**src/rtl/pipelined_addsub.sv**
```systemverilog
// pipelined_addsub: WIDTH-bit add/subtract split into SEG-bit ripple segments, one per pipeline stage
//
// Ports:
//   clk, rst         clock and synchronous active-high reset
//   in_valid/ready   operand beat handshake (a, b, sub)
//   a, b             WIDTH-bit operands
//   sub              0: a+b, 1: a-b
//   out_valid/ready  result beat handshake (sum, cout, overflow)
//   sum              WIDTH-bit result, modulo 2^WIDTH
//   cout             carry out of the MSB (for subtract, 1 means no borrow)
//   overflow         signed overflow
module pipelined_addsub #(
    parameter int WIDTH = 49,
    parameter int SEG   = 13
) (
    input  logic             clk,
    input  logic             rst,
    input  logic             in_valid,
    output logic             in_ready,
    input  logic [WIDTH-1:0] a,
    input  logic [WIDTH-1:0] b,
    input  logic             sub,
    output logic             out_valid,
    input  logic             out_ready,
    output logic [WIDTH-1:0] sum,
    output logic             cout,
    output logic             overflow
);
    localparam int NSEG = (WIDTH + SEG - 1) / SEG;

    logic [NSEG-1:0] r_v;
    logic [NSEG-1:0] w_adv;
    logic [NSEG-1:0] w_vin;

    assign in_ready  = w_adv[0];
    assign out_valid = r_v[NSEG-1];

    always_ff @(posedge clk) begin
        if (rst) r_v <= '0;
        else     r_v <= (w_adv & w_vin) | (~w_adv & r_v);
    end

    genvar k;
    for (k = 0; k < NSEG; k++) begin : g
        localparam int LO = k * SEG;
        localparam int HI = (k == NSEG - 1) ? WIDTH - 1 : LO + SEG - 1;
        localparam int SW = HI - LO + 1;

        logic [WIDTH-1:LO] w_a;
        logic [WIDTH-1:LO] w_b;
        logic              w_ci;
        logic [HI:0]       w_s;
        logic              w_co;

        // A stage moves whenever some stage at or after it is empty, or the
        // sink is taking a result; written flat so the ready chain has no loop.
        assign w_adv[k] = out_ready || !(&r_v[NSEG-1:k]);

        if (k == 0) begin : g_in
            assign w_vin[k] = in_valid;
            assign w_a      = a;
            assign w_b      = b ^ {WIDTH{sub}};
            assign w_ci     = sub;
        end else begin : g_in
            assign w_vin[k]       = r_v[k-1];
            assign w_a            = g[k-1].g_mid.r_a;
            assign w_b            = g[k-1].g_mid.r_b;
            assign w_ci           = g[k-1].g_mid.r_c;
            assign w_s[LO-1:0]    = g[k-1].g_mid.r_s;
        end

        assign {w_co, w_s[HI:LO]} = {1'b0, w_a[HI:LO]} + {1'b0, w_b[HI:LO]} + {{SW{1'b0}}, w_ci};

        if (k < NSEG - 1) begin : g_mid
            // Operand bits still to be added ride ahead (skew); finished
            // result bits ride along (de-skew).
            logic [WIDTH-1:HI+1] r_a;
            logic [WIDTH-1:HI+1] r_b;
            logic [HI:0]         r_s;
            logic                r_c;
            always_ff @(posedge clk) begin
                if (rst) begin
                    r_a <= '0;
                    r_b <= '0;
                    r_s <= '0;
                    r_c <= 1'b0;
                end else if (w_adv[k] && w_vin[k]) begin
                    r_a <= w_a[WIDTH-1:HI+1];
                    r_b <= w_b[WIDTH-1:HI+1];
                    r_s <= w_s;
                    r_c <= w_co;
                end
            end
        end else begin : g_out
            always_ff @(posedge clk) begin
                if (rst) begin
                    sum      <= '0;
                    cout     <= 1'b0;
                    overflow <= 1'b0;
                end else if (w_adv[k] && w_vin[k]) begin
                    sum      <= w_s;
                    cout     <= w_co;
                    overflow <= (w_a[WIDTH-1] == w_b[WIDTH-1]) && (w_s[WIDTH-1] != w_a[WIDTH-1]);
                end
            end
        end
    end
endmodule
```
**config.mk**
```make
export PLATFORM = ihp-sg13g2
export DESIGN_NAME = pipelined_addsub
export DESIGN_NICKNAME = d
export VERILOG_FILES = /design/src/rtl/pipelined_addsub.sv
export SDC_FILE = /design/constraint.sdc
export NUM_CORES = 1
export LEC_CHECK = 0
export ABC_AREA = 1
export BUFFER_PORTS_ARGS = -buffer_cell sg13g2_buf_2
export CAP_MARGIN = 20
export CORE_UTILIZATION = 35
export DETAILED_ROUTE_END_ITERATION = 10
export PLACE_DENSITY = 0.65
export SLEW_MARGIN = 10
export SYNTH_ARGS = -nofsm -noshare
export SYNTH_HDL_FRONTEND = slang
export SYNTH_SLANG_ARGS = --single-unit
```
**constraint.sdc**
```tcl
create_clock -name clk -period 4.4 [get_ports clk]
set_input_delay 0.66 -clock clk [delete_from_list [all_inputs] [get_ports clk]]
set_output_delay 0.66 -clock clk [all_outputs]
set_load 0.1 [all_outputs]
```
# == Word-level counts from Yosys, hierarchy flattened ==
# Cells that the tools add are included.
# classes
add_sub_neg,8
mul,0
n_div,0
order_cmp,0
eq_ne,2
shift,0
muxes,0
n_bitwise,5
reduce_logical,16
# ops
cell,n
$xor 49x49->49,1
$add 13x13->14,3
$add 14x1->14,3
$add 10x10->11,1
$add 11x1->11,1
$and 4x4->4,2
$logic_and 1x1->1,5
$logic_not 1->1,4
$logic_or 1x1->1,4
$not 4->4,1
$or 4x4->4,1
$reduce_and 4->1,1
$reduce_and 3->1,1
$reduce_and 2->1,1
$eq 1x1->1,1
$ne 1x1->1,1
# word_totals
regBits,274
latch_bits,0
mem_bits_rw,0
mem_bits_ro,0
input_bits,103
out_inout_bits,53
elab_cells,47
mem_count,0

# == Depth between registers and ports, before layout ==
# Gate-level depths: netlist (run 1).
# depth
word_depth,6
depth_mapped,22
depth_no_buf,22

# == Least setup slack after synthesis (run 1) ==
# Ideal clock, no wire load.
# synth_timing
path_kind,input -> register
startpoint,input out_ready
endpoint,register g[0].g_mid.r_c
setup_time_ns,0.121
arrival_ns,2.093
required_time_ns,4.279
path_slack_ns,2.186
stages,10
n_path_buf,3
cell_sequence,inv_1 -> nand3_1 -> nand2b_1 -> nand2b_1 -> nand2_1 -> buf_1 -> buf_1 -> buf_1 -> nand2_1 -> a21oi_2
# synth_via
elab_chain_len,2
# synth_lines
element,line,text
from (decl),24,"input logic out_ready,"
$logic_or 1x1->1,57,assign w_adv[k] = out_ready || !(&r_v[NSEG-1:k]);
via in_ready,19,"output logic in_ready,"
$logic_and 1x1->1,87,end else if (w_adv[k] && w_vin[k]) begin
to (signal assigned),91,r_c <= w_co;
to (decl),80,logic r_c;
# The timed path passes the listed nets, and every way through them passes these cells.
# A chain may end at the register's enable or synchronous reset.

# == Worst setup path after layout (run 1) ==
# layout_timing
startpoint,input out_ready
endpoint,register g[0].g_mid.r_b[44] (netlist name)
# layout_via
elab_chain_len,2
# layout_lines
element,line,text
$logic_or 1x1->1,57,
$logic_and 1x1->1,87,
to (signal assigned),89,r_b <= w_b[WIDTH-1:HI+1];
to (decl),78,logic [WIDTH-1:HI+1] r_b;
# No other way between the ends.

==> run summary, run 1 <==
Metal3 Resource Use GR: 11.51%
Fin crit period: 2.240 ns
Placed cell count: 1936
Status: finished clean
Largest family of logic cells by synthesized area: compound AO/OA/AOI/OAI gates
Hold buffers post-CTS: 0
CTS clock-pin slew for the worst setup and hold paths: 0.03 ns
Post-CTS Resized: 0
Post-CTS Setup Bufs: 0
Most frequent cells in the layout: a21oi_1, o21ai_1, dfrbpq_1, tiehi, inv_1
GR Util Metal2: 14.61%
DRC viols: 0
Compound-cell area share of the yosys netlist: 21.30%
Number of max-cap violations: 0
Starting Density: 35.73%
Mux cell area share after synthesis: 0%
Root Driver: buf_8
H-tree depth: 3
Power density cells: 214.0 mW/mm2
HP Class: flip-flop to flip-flop
Worst slew margin: 88.77%
Layout Cells excl Fill: 1986
Remaining antenna violation count: 0
Total grt overflow: 0
Worst skew pair latency: 0.31 ns
Final wirelength: 43490 um
PortBufs: 155
Main synth FF type: dfrbpq_1
Syn_area_per_cell: 16.33 um2
GP Congestion: 0.5243
Area Growth Syn to Fin: 23.32%
Final period utilization: 50.90%
Dpl ws: 1.874 ns
Die W: 296.8 um
Fin. max-slew vios: 0
Post-Syn Area: 0.02398 mm2
Longest Clk Path Bufs: 3
Number of distinct library cells after synthesis: 25
Clk sinks: 274
Iter 0 DRT Violations: 375
# diodes: 0
Die Span Y: 296.8 um
Routed via count: 10150
Crit start category: input port
Critical path class: input port to flip-flop
Count of final setup violators: 0
Peak VDD IR: 3585 uV
Num CTS Buffers: 44
Max-fanout violation count: 0
Via density: 5.109
CP endpoint kind: flip-flop
Hold Vio Cnt, Final: 0
Lkg Pwr: 2485 nW
Finished Cell Area: 0.02957 mm2
XOR/XNOR share of the synthesized area: 6.779%
Worst-margin pin slew: 0.2817 ns
RSZ-0062 raised after global routing: no
Max Freq: 446.5 MHz
WP data arrival: 2.41 ns
Critical Path RT: 4.57 ns
Vias in the first global route: 10840
TNS Setup: 0 ns
Fin Hold WS: 0.2852 ns
Synthesis-stage register bit count: 274
CTS tree: done
Antenna violations before repair: 0
Final-stage net count: 2085
First-pass GRT wire length: 68130 um
Yosys warning count: 1
Simple-gate share of the synthesized area: 7.724%
Critical Path Fanout Max: 8
Sequential share of the synthesized area: 55.97%
GR Util All Layers: 6.469%
Tap Count: 0
Core Util, Final: 44.06%
Core area: 0.06712 mm2
Row count: 68
Overall power: 6.328 mW
Total die area: 0.08807 mm2
Gate Count Post-Synth: 1469
Avg WL per Cell: 21.90 um
Fillcell total: 4129
Share of post-route cells with drive strength above 1: 12.89%
Initial DRT Pass Iterations: 4
Layout Skew: 0.01356 ns
DP Wirelength: 35110 um
Post-DP Area: 0.02750 mm2
Gr busiest metal: Metal2
IO Pins: 156
Metal4 Usage GRT: 0%
Largest net degree at the start of global routing: 9
Final worst slack: 2.160 ns
Commonest non-fill, non-tap cell in the layout: a21oi_1
## worst max-delay path, cell delays in order
cell,delay (ns)
buf_2,0.06
inv_1,0.05
nand3_1,0.12
nand2b_1,0.15
nand2b_1,0.14
nand2_1,0.14
buf_1,0.16
buf_1,0.18
buf_1,0.20
buf_1,0.20
buf_1,0.17
o21ai_1,0.10
a21oi_1,0.08
## power by group
part	internal, mW	switching (mW)	total, mW
logic	0.166	0.325	0.491
registers	3.55	0.0489	3.60
clock network	1.50	0.739	2.24
total	5.21	1.11	6.33
## kinds of logic (layout without fill, tap and decap cells)
kind of cell    Yosys count  in the layout
compound gates          562            562
buf+inv                 300            544
flops                   274            274
simple gates            220            220
xor+xnor                112            112
other cells               1            274
## synth_stat cells (4+ instances only)
master	instances	share of area (%)
a21oi_1	282	11
o21ai_1	278	11
dfrbpq_1	274	56
inv_1	202	4.6
nand2_1	98	3.0
buf_1	87	2.6
xor2_1	70	4.2
nand2_2	42	1.9
xnor2_1	42	2.5
nor2_1	33	1.0
nand3_1	19	0.72
nor2b_1	15	0.57
nand2b_1	7	0.26
buf_8	4	0.39
## cell type report
cell class              count  area [um2]  area share [%]
repair buffers            289        2379           8.043
flip-flops and latches    274       13420           45.39
multi-input cells         894        8588           29.04
inverters                 205        1125           3.804
tie cells                 274        1989           6.724
clock buffers              50        2072           7.006
## sequential cells by signal, indices dropped and copies added (netlist names)
| name | count |
|---|---|
| g.g_mid.r_a | 69 |
| g.g_mid.r_s | 78 |
| overflow | 1 |
| cout | 1 |
| r_v | 4 |
| g.g_mid.r_b | 69 |
| sum | 49 |
| g.g_mid.r_c | 3 |
## worst paths after layout
path	slack (ns)	cells after the start	endpoint	start
min reg2reg	0.29	2	sum[34]$_SDFFE_PP0P_	sum[34]$_SDFFE_PP0P_
min	0.29	2	sum[34]$_SDFFE_PP0P_	sum[34]$_SDFFE_PP0P_
max	2.16	13	g[0].g_mid.r_b[44]$_SDFFE_PP0P_	out_ready
max reg2reg	2.40	11	g[0].g_mid.r_b[44]$_SDFFE_PP0P_	r_v[3]$_SDFF_PP0_
## per-layer routing
layer | routed length [um] | vias to the layer above | part of all wire, %
Metal1 | - | 5784 | -
Metal3 | 21370 | 51 | 49
Metal2 | 21700 | 4312 | 50
Metal4 | 421 | 0 | 0.97
Metal5 | 0 | - | 0
(Power assumes the default switching activity.)
==> inputs of run 2 (changes only) <==
- PLACE_DENSITY: 0.65 -> 0.67
- clock period: 4.4 -> 2 ns (I/O delays scaled with it)
==> run summary, run 2 (synthesis results as in run 1) <==
Status: finished clean
Comb power frac: 7.9%
Most common cell on crit path: nand2_2
Largest regs: g.g_mid.r_s: 78 flops, g.g_mid.r_a: 69 flops, g.g_mid.r_b: 69 flops
RSZ-0062 raised after global routing: no
Clock share of power: 35.2%
Final period utilization: 87.91%
Max Freq: 568.8 MHz
Register bank with the most flops: g.g_mid.r_s
Most frequent cells in the layout: a21oi_1, o21ai_1, tiehi
Gr busiest metal: Metal2
Worst-margin pin slew: 0.3263 ns
RR Endpoint: g[2].g_mid.r_s[38]$_SDFFE_PP0P_
Max-fanout violation count: 0
Worst flop-to-flop path startpoint: g[1].g_mid.r_c$_SDFFE_PP0P_
Initial DRT Pass Iterations: 4
Hold path start: rst
Sw power: 2.434 mW
Power density cells: 467.1 mW/mm2
Row count: 68
Starting Density: 35.73%
Critical path's slowest cell: dfrbpq_1
Root Driver: buf_8
R2r setup slk: 0.24 ns
First-pass GRT wire length: 68440 um
GP Congestion: 0.5262
Core Util, Final: 44.41%
Via density: 5.138
Routed via count: 10300
Vias in the first global route: 10970
Lkg Pwr: 2478 nW
Cell-internal power: 11.49 mW
DRC viols: 0
H-tree depth: 3
Hold Vio Cnt, Final: 0
Critical Path RT: 2.18 ns
Reg power frac: 56.9%
Post-CTS Resized: 0
Core area: 0.06712 mm2
Num CTS Buffers: 44
Hold buffers post-CTS: 0
Final-stage net count: 2103
Worst skew pair latency: 0.31 ns
Longest Clk Path Bufs: 3
Worst Hold Endpoint: g[2].g_mid.r_c$_SDFFE_PP0P_
Total die area: 0.08807 mm2
CTS tree: done
Worst slew margin: 86.99%
Commonest non-fill, non-tap cell in the layout: a21oi_1
TNS Setup: 0 ns
Total grt overflow: 0
Critical Path Fanout Max: 3
Final wirelength: 43470 um
Critical path class: flip-flop to flip-flop
Avg WL per Cell: 21.69 um
Metal3 Resource Use GR: 11.46%
Worst r2r path cells: 22
Max FFs per register: 78
Die Span Y: 296.8 um
Peak VDD IR: 16760 uV
Area Growth Syn to Fin: 24.29%
HP Class: input port to flip-flop
Fin. max-slew vios: 0
CP endpoint kind: flip-flop
Share of post-route cells with drive strength above 1: 13.87%
Slowest Stage Delay on Critical Path: 0.22 ns
Hold Path Cell Cnt: 2
GR Util Metal2: 14.68%
Die W: 296.8 um
IO Pins: 156
Remaining antenna violation count: 0
Iter 0 DRT Violations: 393
Post-CTS Setup Bufs: 0
# diodes: 0
Count of final setup violators: 0
CTS clock-pin slew for the worst setup and hold paths: 0.03 ns
Antenna violations before repair: 0
Largest net degree at the start of global routing: 9
Clk sinks: 274
Tap Count: 0
Metal4 Usage GRT: 0%
Crit start category: flip-flop
DP Wirelength: 35020 um
Switching Fraction: 17.48%
Fin crit period: 1.758 ns
Crit path cell chain: inv_1 > o21ai_1 > nand2_2 > o21ai_1 > nand2_1 > nand2_2 > nand2_2 > nand2_2 > nand2_1 > nand2_2 > nand2_2 > nand2_2 > nand3_1 > nand2_2 > nand2_2 > nand2_1 > nand3_1 > nand2_2 > nand3_1 > nand2_1 > nor2_1 > nor2b_1
PortBufs: 155
Overall power: 13.92 mW
Layout Skew: 0.01432 ns
GR Util All Layers: 6.469%
Fillcell total: 4106
Number of max-cap violations: 0
WP data arrival: 1.94 ns
run 2: power groups by stage:
| stage | Combinational, mW | Clock (mW) | Sequential (mW) |
|---|---|---|---|
| finish | 1.10 | 4.90 | 7.92 |
| detailed placement | 1.10 | 0 | 7.98 |
| global route | 1.25 | 5.18 | 7.94 |
| global placement | 1.08 | 0 | 7.97 |
| CTS | 1.11 | 4.99 | 7.92 |
| floorplan | 0.679 | 0 | 8.06 |
run 2: worst max path at each step:
stage,slack [ns],from,to
finish,0.24,g[1].g_mid.r_c$_SDFFE_PP0P_,g[2].g_mid.r_s[38]$_SDFFE_PP0P_
global route,0.05,g[0].g_mid.r_c$_SDFFE_PP0P_,g[1].g_mid.r_c$_SDFFE_PP0P_
CTS,0.23,g[1].g_mid.r_c$_SDFFE_PP0P_,g[2].g_mid.r_s[38]$_SDFFE_PP0P_
detailed placement,0.04,sub,g[0].g_mid.r_c$_SDFFE_PP0P_
global placement,0.1,sub,g[0].g_mid.r_c$_SDFFE_PP0P_
floorplan,0.10,r_v[3]$_SDFF_PP0_,g[0].g_mid.r_c$_SDFFE_PP0P_
run 2: critical path, delay by kind of cell, from the launching register on:
family | cells | cell delay (ns)
AND/OR/NAND/NOR | 19 | 1.14
flip-flops | 1 | 0.22
AO/OA/AOI/OAI | 2 | 0.23
buffers and inverters | 1 | 0.05
run 2: metal layers:
layer	share of wire [%]	vias to the layer above	routed length, um
Metal4	1.3	0	575
Metal1	-	5810	-
Metal2	50	4403	21640
Metal5	0	-	0
Metal3	49	83	21250
run 2: cell type report:
type	instances	area, um2	share of cell area (%)
Tie cell	274	1989	6.671
Timing Repair Buffer	307	2611	8.759
Clock buffer	50	2072	6.951
Inverter	205	1125	3.774
Multi-Input combinational cell	894	8588	28.81
Sequential cell	274	13420	45.04
run 2: stage by stage:
| stage | hold slack (ns) | std cells | cell area, um2 | worst slack (ns) |
|---|---|---|---|---|
| 6_report | 0.1655 | 2004 | 29810 | 0.2419 |
| 5_1_grt | 0.1350 | 2004 | 29810 | 0.04748 |
| 4_1_cts | 0.1389 | 2004 | 29810 | 0.2274 |
| 3_5_place_dp | 0.2802 | 1954 | 27740 | 0.04323 |
| 3_3_place_gp | 0.2749 | 1954 | 27740 | 0.09923 |
| 2_1_floorplan | 0.2675 | 1742 | 25970 | 0.1029 |
==> inputs of run 3 (changes only) <==
- CORE_ASPECT_RATIO: unset -> 1.1
==> run summary, run 3 (synthesis results as in run 1) <==
Status: finished clean
Fin crit period: 1.775 ns
H-tree depth: 3
Max Freq: 563.3 MHz
Tap Count: 0
GP Congestion: 0.5184
Routed wl Metal4: 564 um
Share of post-route cells with drive strength above 1: 13.38%
Critical path's slowest cell: dfrbpq_1
Core area: 0.06780 mm2
Via density: 5.097
Commonest non-fill, non-tap cell in the layout: a21oi_1
Iter 0 DRT Violations: 406
Antenna violations before repair: 0
Avg WL per Cell: 21.73 um
Row count: 72
Worst slew margin: 90.05%
Critical Path Fanout Max: 3
Max-fanout violation count: 0
WP data arrival: 1.96 ns
First-pass GRT wire length: 68100 um
IO Pins: 156
Largest net degree at the start of global routing: 9
CTS tree: done
HP Class: input port to flip-flop
Most common cell on crit path: nand2_2
Layout Skew: 0.008643 ns
Register bank with the most flops: g.g_mid.r_s
Largest regs: g.g_mid.r_s: 78 flops, g.g_mid.r_a: 69 flops, g.g_mid.r_b: 69 flops
Remaining antenna violation count: 0
Overall power: 13.93 mW
DRC viols: 0
RR Endpoint: g[2].g_mid.r_s[38]$_SDFFE_PP0P_
Number of max-cap violations: 0
Lkg Pwr: 2523 nW
R2r setup slk: 0.22 ns
Die Span Y: 309.5 um
Critical Path RT: 2.18 ns
Die W: 284.6 um
Clk sinks: 274
DP Wirelength: 35070 um
Worst flop-to-flop path startpoint: g[1].g_mid.r_c$_SDFFE_PP0P_
Fin. max-slew vios: 0
Dpl ws: -0.006108 ns
Total die area: 0.08809 mm2
# diodes: 0
Worst Hold Endpoint: overflow$_SDFFE_PP0P_
Vias in the first global route: 10810
PortBufs: 155
Final period utilization: 88.76%
Peak VDD IR: 11290 uV
Hold Path Cell Cnt: 2
Crit path cell chain: inv_1 > o21ai_1 > nand2_2 > o21ai_1 > nand2_1 > nand2_2 > nand2_2 > nand2_2 > nand2_1 > nand2_2 > nand2_2 > nand2_2 > nand3_1 > nand2_2 > nand2_2 > nand2_1 > nand3_1 > nand2_2 > nand3_1 > nand2_1 > nor2_1 > nor2b_1
CP endpoint kind: flip-flop
Max FFs per register: 78
Longest Clk Path Bufs: 3
Power density cells: 467.3 mW/mm2
Most frequent cells in the layout: a21oi_1, o21ai_1, tiehi
Worst-margin pin slew: 0.2494 ns
Hold path start: rst
Final worst slack: 0.2249 ns
GR Util All Layers: 6.528%
Final-stage net count: 2110
Hold buffers post-CTS: 0
Post-CTS Setup Bufs: 0
Slowest Stage Delay on Critical Path: 0.22 ns
Routed via count: 10250
Fin Hold WS: 0.1780 ns
Num CTS Buffers: 44
Area Growth Syn to Fin: 24.29%
Metal2 wire length: 22530 um
Final wirelength: 43690 um
Wire length on Metal3: 20600 um
Post-CTS Resized: 0
Count of final setup violators: 0
Crit start category: flip-flop
Worst skew pair latency: 0.31 ns
Fillcell total: 4123
Initial DRT Pass Iterations: 4
CTS clock-pin slew for the worst setup and hold paths: 0.03 ns
Worst r2r path cells: 22
Starting Density: 35.37%
Critical path class: flip-flop to flip-flop
Total grt overflow: 0
Hold Vio Cnt, Final: 0
RSZ-0062 raised after global routing: no
Root Driver: buf_8
## run 3: cell types whose count changed in the layout (fill, tap and decap cells not counted), sizes merged
cell / delta
buf: +7
## run 3: layout make-up
class | count | area, um2 | share of cell area [%]
repair buffers | 314 | 2611 | 8.759
clock buffers | 50 | 2072 | 6.951
tie cells | 274 | 1989 | 6.671
inverters | 205 | 1125 | 3.774
multi-input cells | 894 | 8588 | 28.81
flip-flops and latches | 274 | 13420 | 45.04
## run 3: routing by layer
layer / up-vias / share of wire, % / global-route usage [%]
Metal1: 5835 / - / -
Metal2: 4324 / 52 / 15.21
Metal3: 92 / 47 / 11.21
Metal4: 0 / 1.3 / 0.05913
Metal5: - / 0 / 0
## run 3: worst max-delay path by stage
stage / start / end / slack [ns] / depth (start not counted)
3_5_place_dp: sub / g[0].g_mid.r_c$_SDFFE_PP0P_ / -0.006 / 20
6_report: g[1].g_mid.r_c$_SDFFE_PP0P_ / g[2].g_mid.r_s[38]$_SDFFE_PP0P_ / 0.22 / 22
5_1_grt: g[0].g_mid.r_c$_SDFFE_PP0P_ / g[1].g_mid.r_c$_SDFFE_PP0P_ / 0.04 / 22
3_3_place_gp: sub / g[0].g_mid.r_c$_SDFFE_PP0P_ / 0.04 / 20
4_1_cts: g[1].g_mid.r_c$_SDFFE_PP0P_ / g[2].g_mid.r_s[38]$_SDFFE_PP0P_ / 0.21 / 22
2_1_floorplan: r_v[3]$_SDFF_PP0_ / g[0].g_mid.r_c$_SDFFE_PP0P_ / 0.10 / 9
## run 3: worst max-delay path: cells and delay by family, from the launching register on
kind	cells	cell delay, ns
AOI/OAI and AO/OA	2	0.23
DFF	1	0.22
and+or+nand+nor	19	1.14
buffers and inverters	1	0.05
## run 3: stage by stage
stage                TNS [ns]  util [%]  cells  area, um2
floorplan                   0         -   1742      25970
CTS                         0     43.97   2011      29810
global placement            0     40.90   1960      27730
detailed placement  -0.006108     40.91   1961      27740
finish                      0     43.97   2011      29810
global route                0     43.97   2011      29810
## run 3: power by group
part | internal (mW) | switching, mW
Clock | 3.29 | 1.62
Combinational | 0.378 | 0.718
Sequential | 7.81 | 0.106
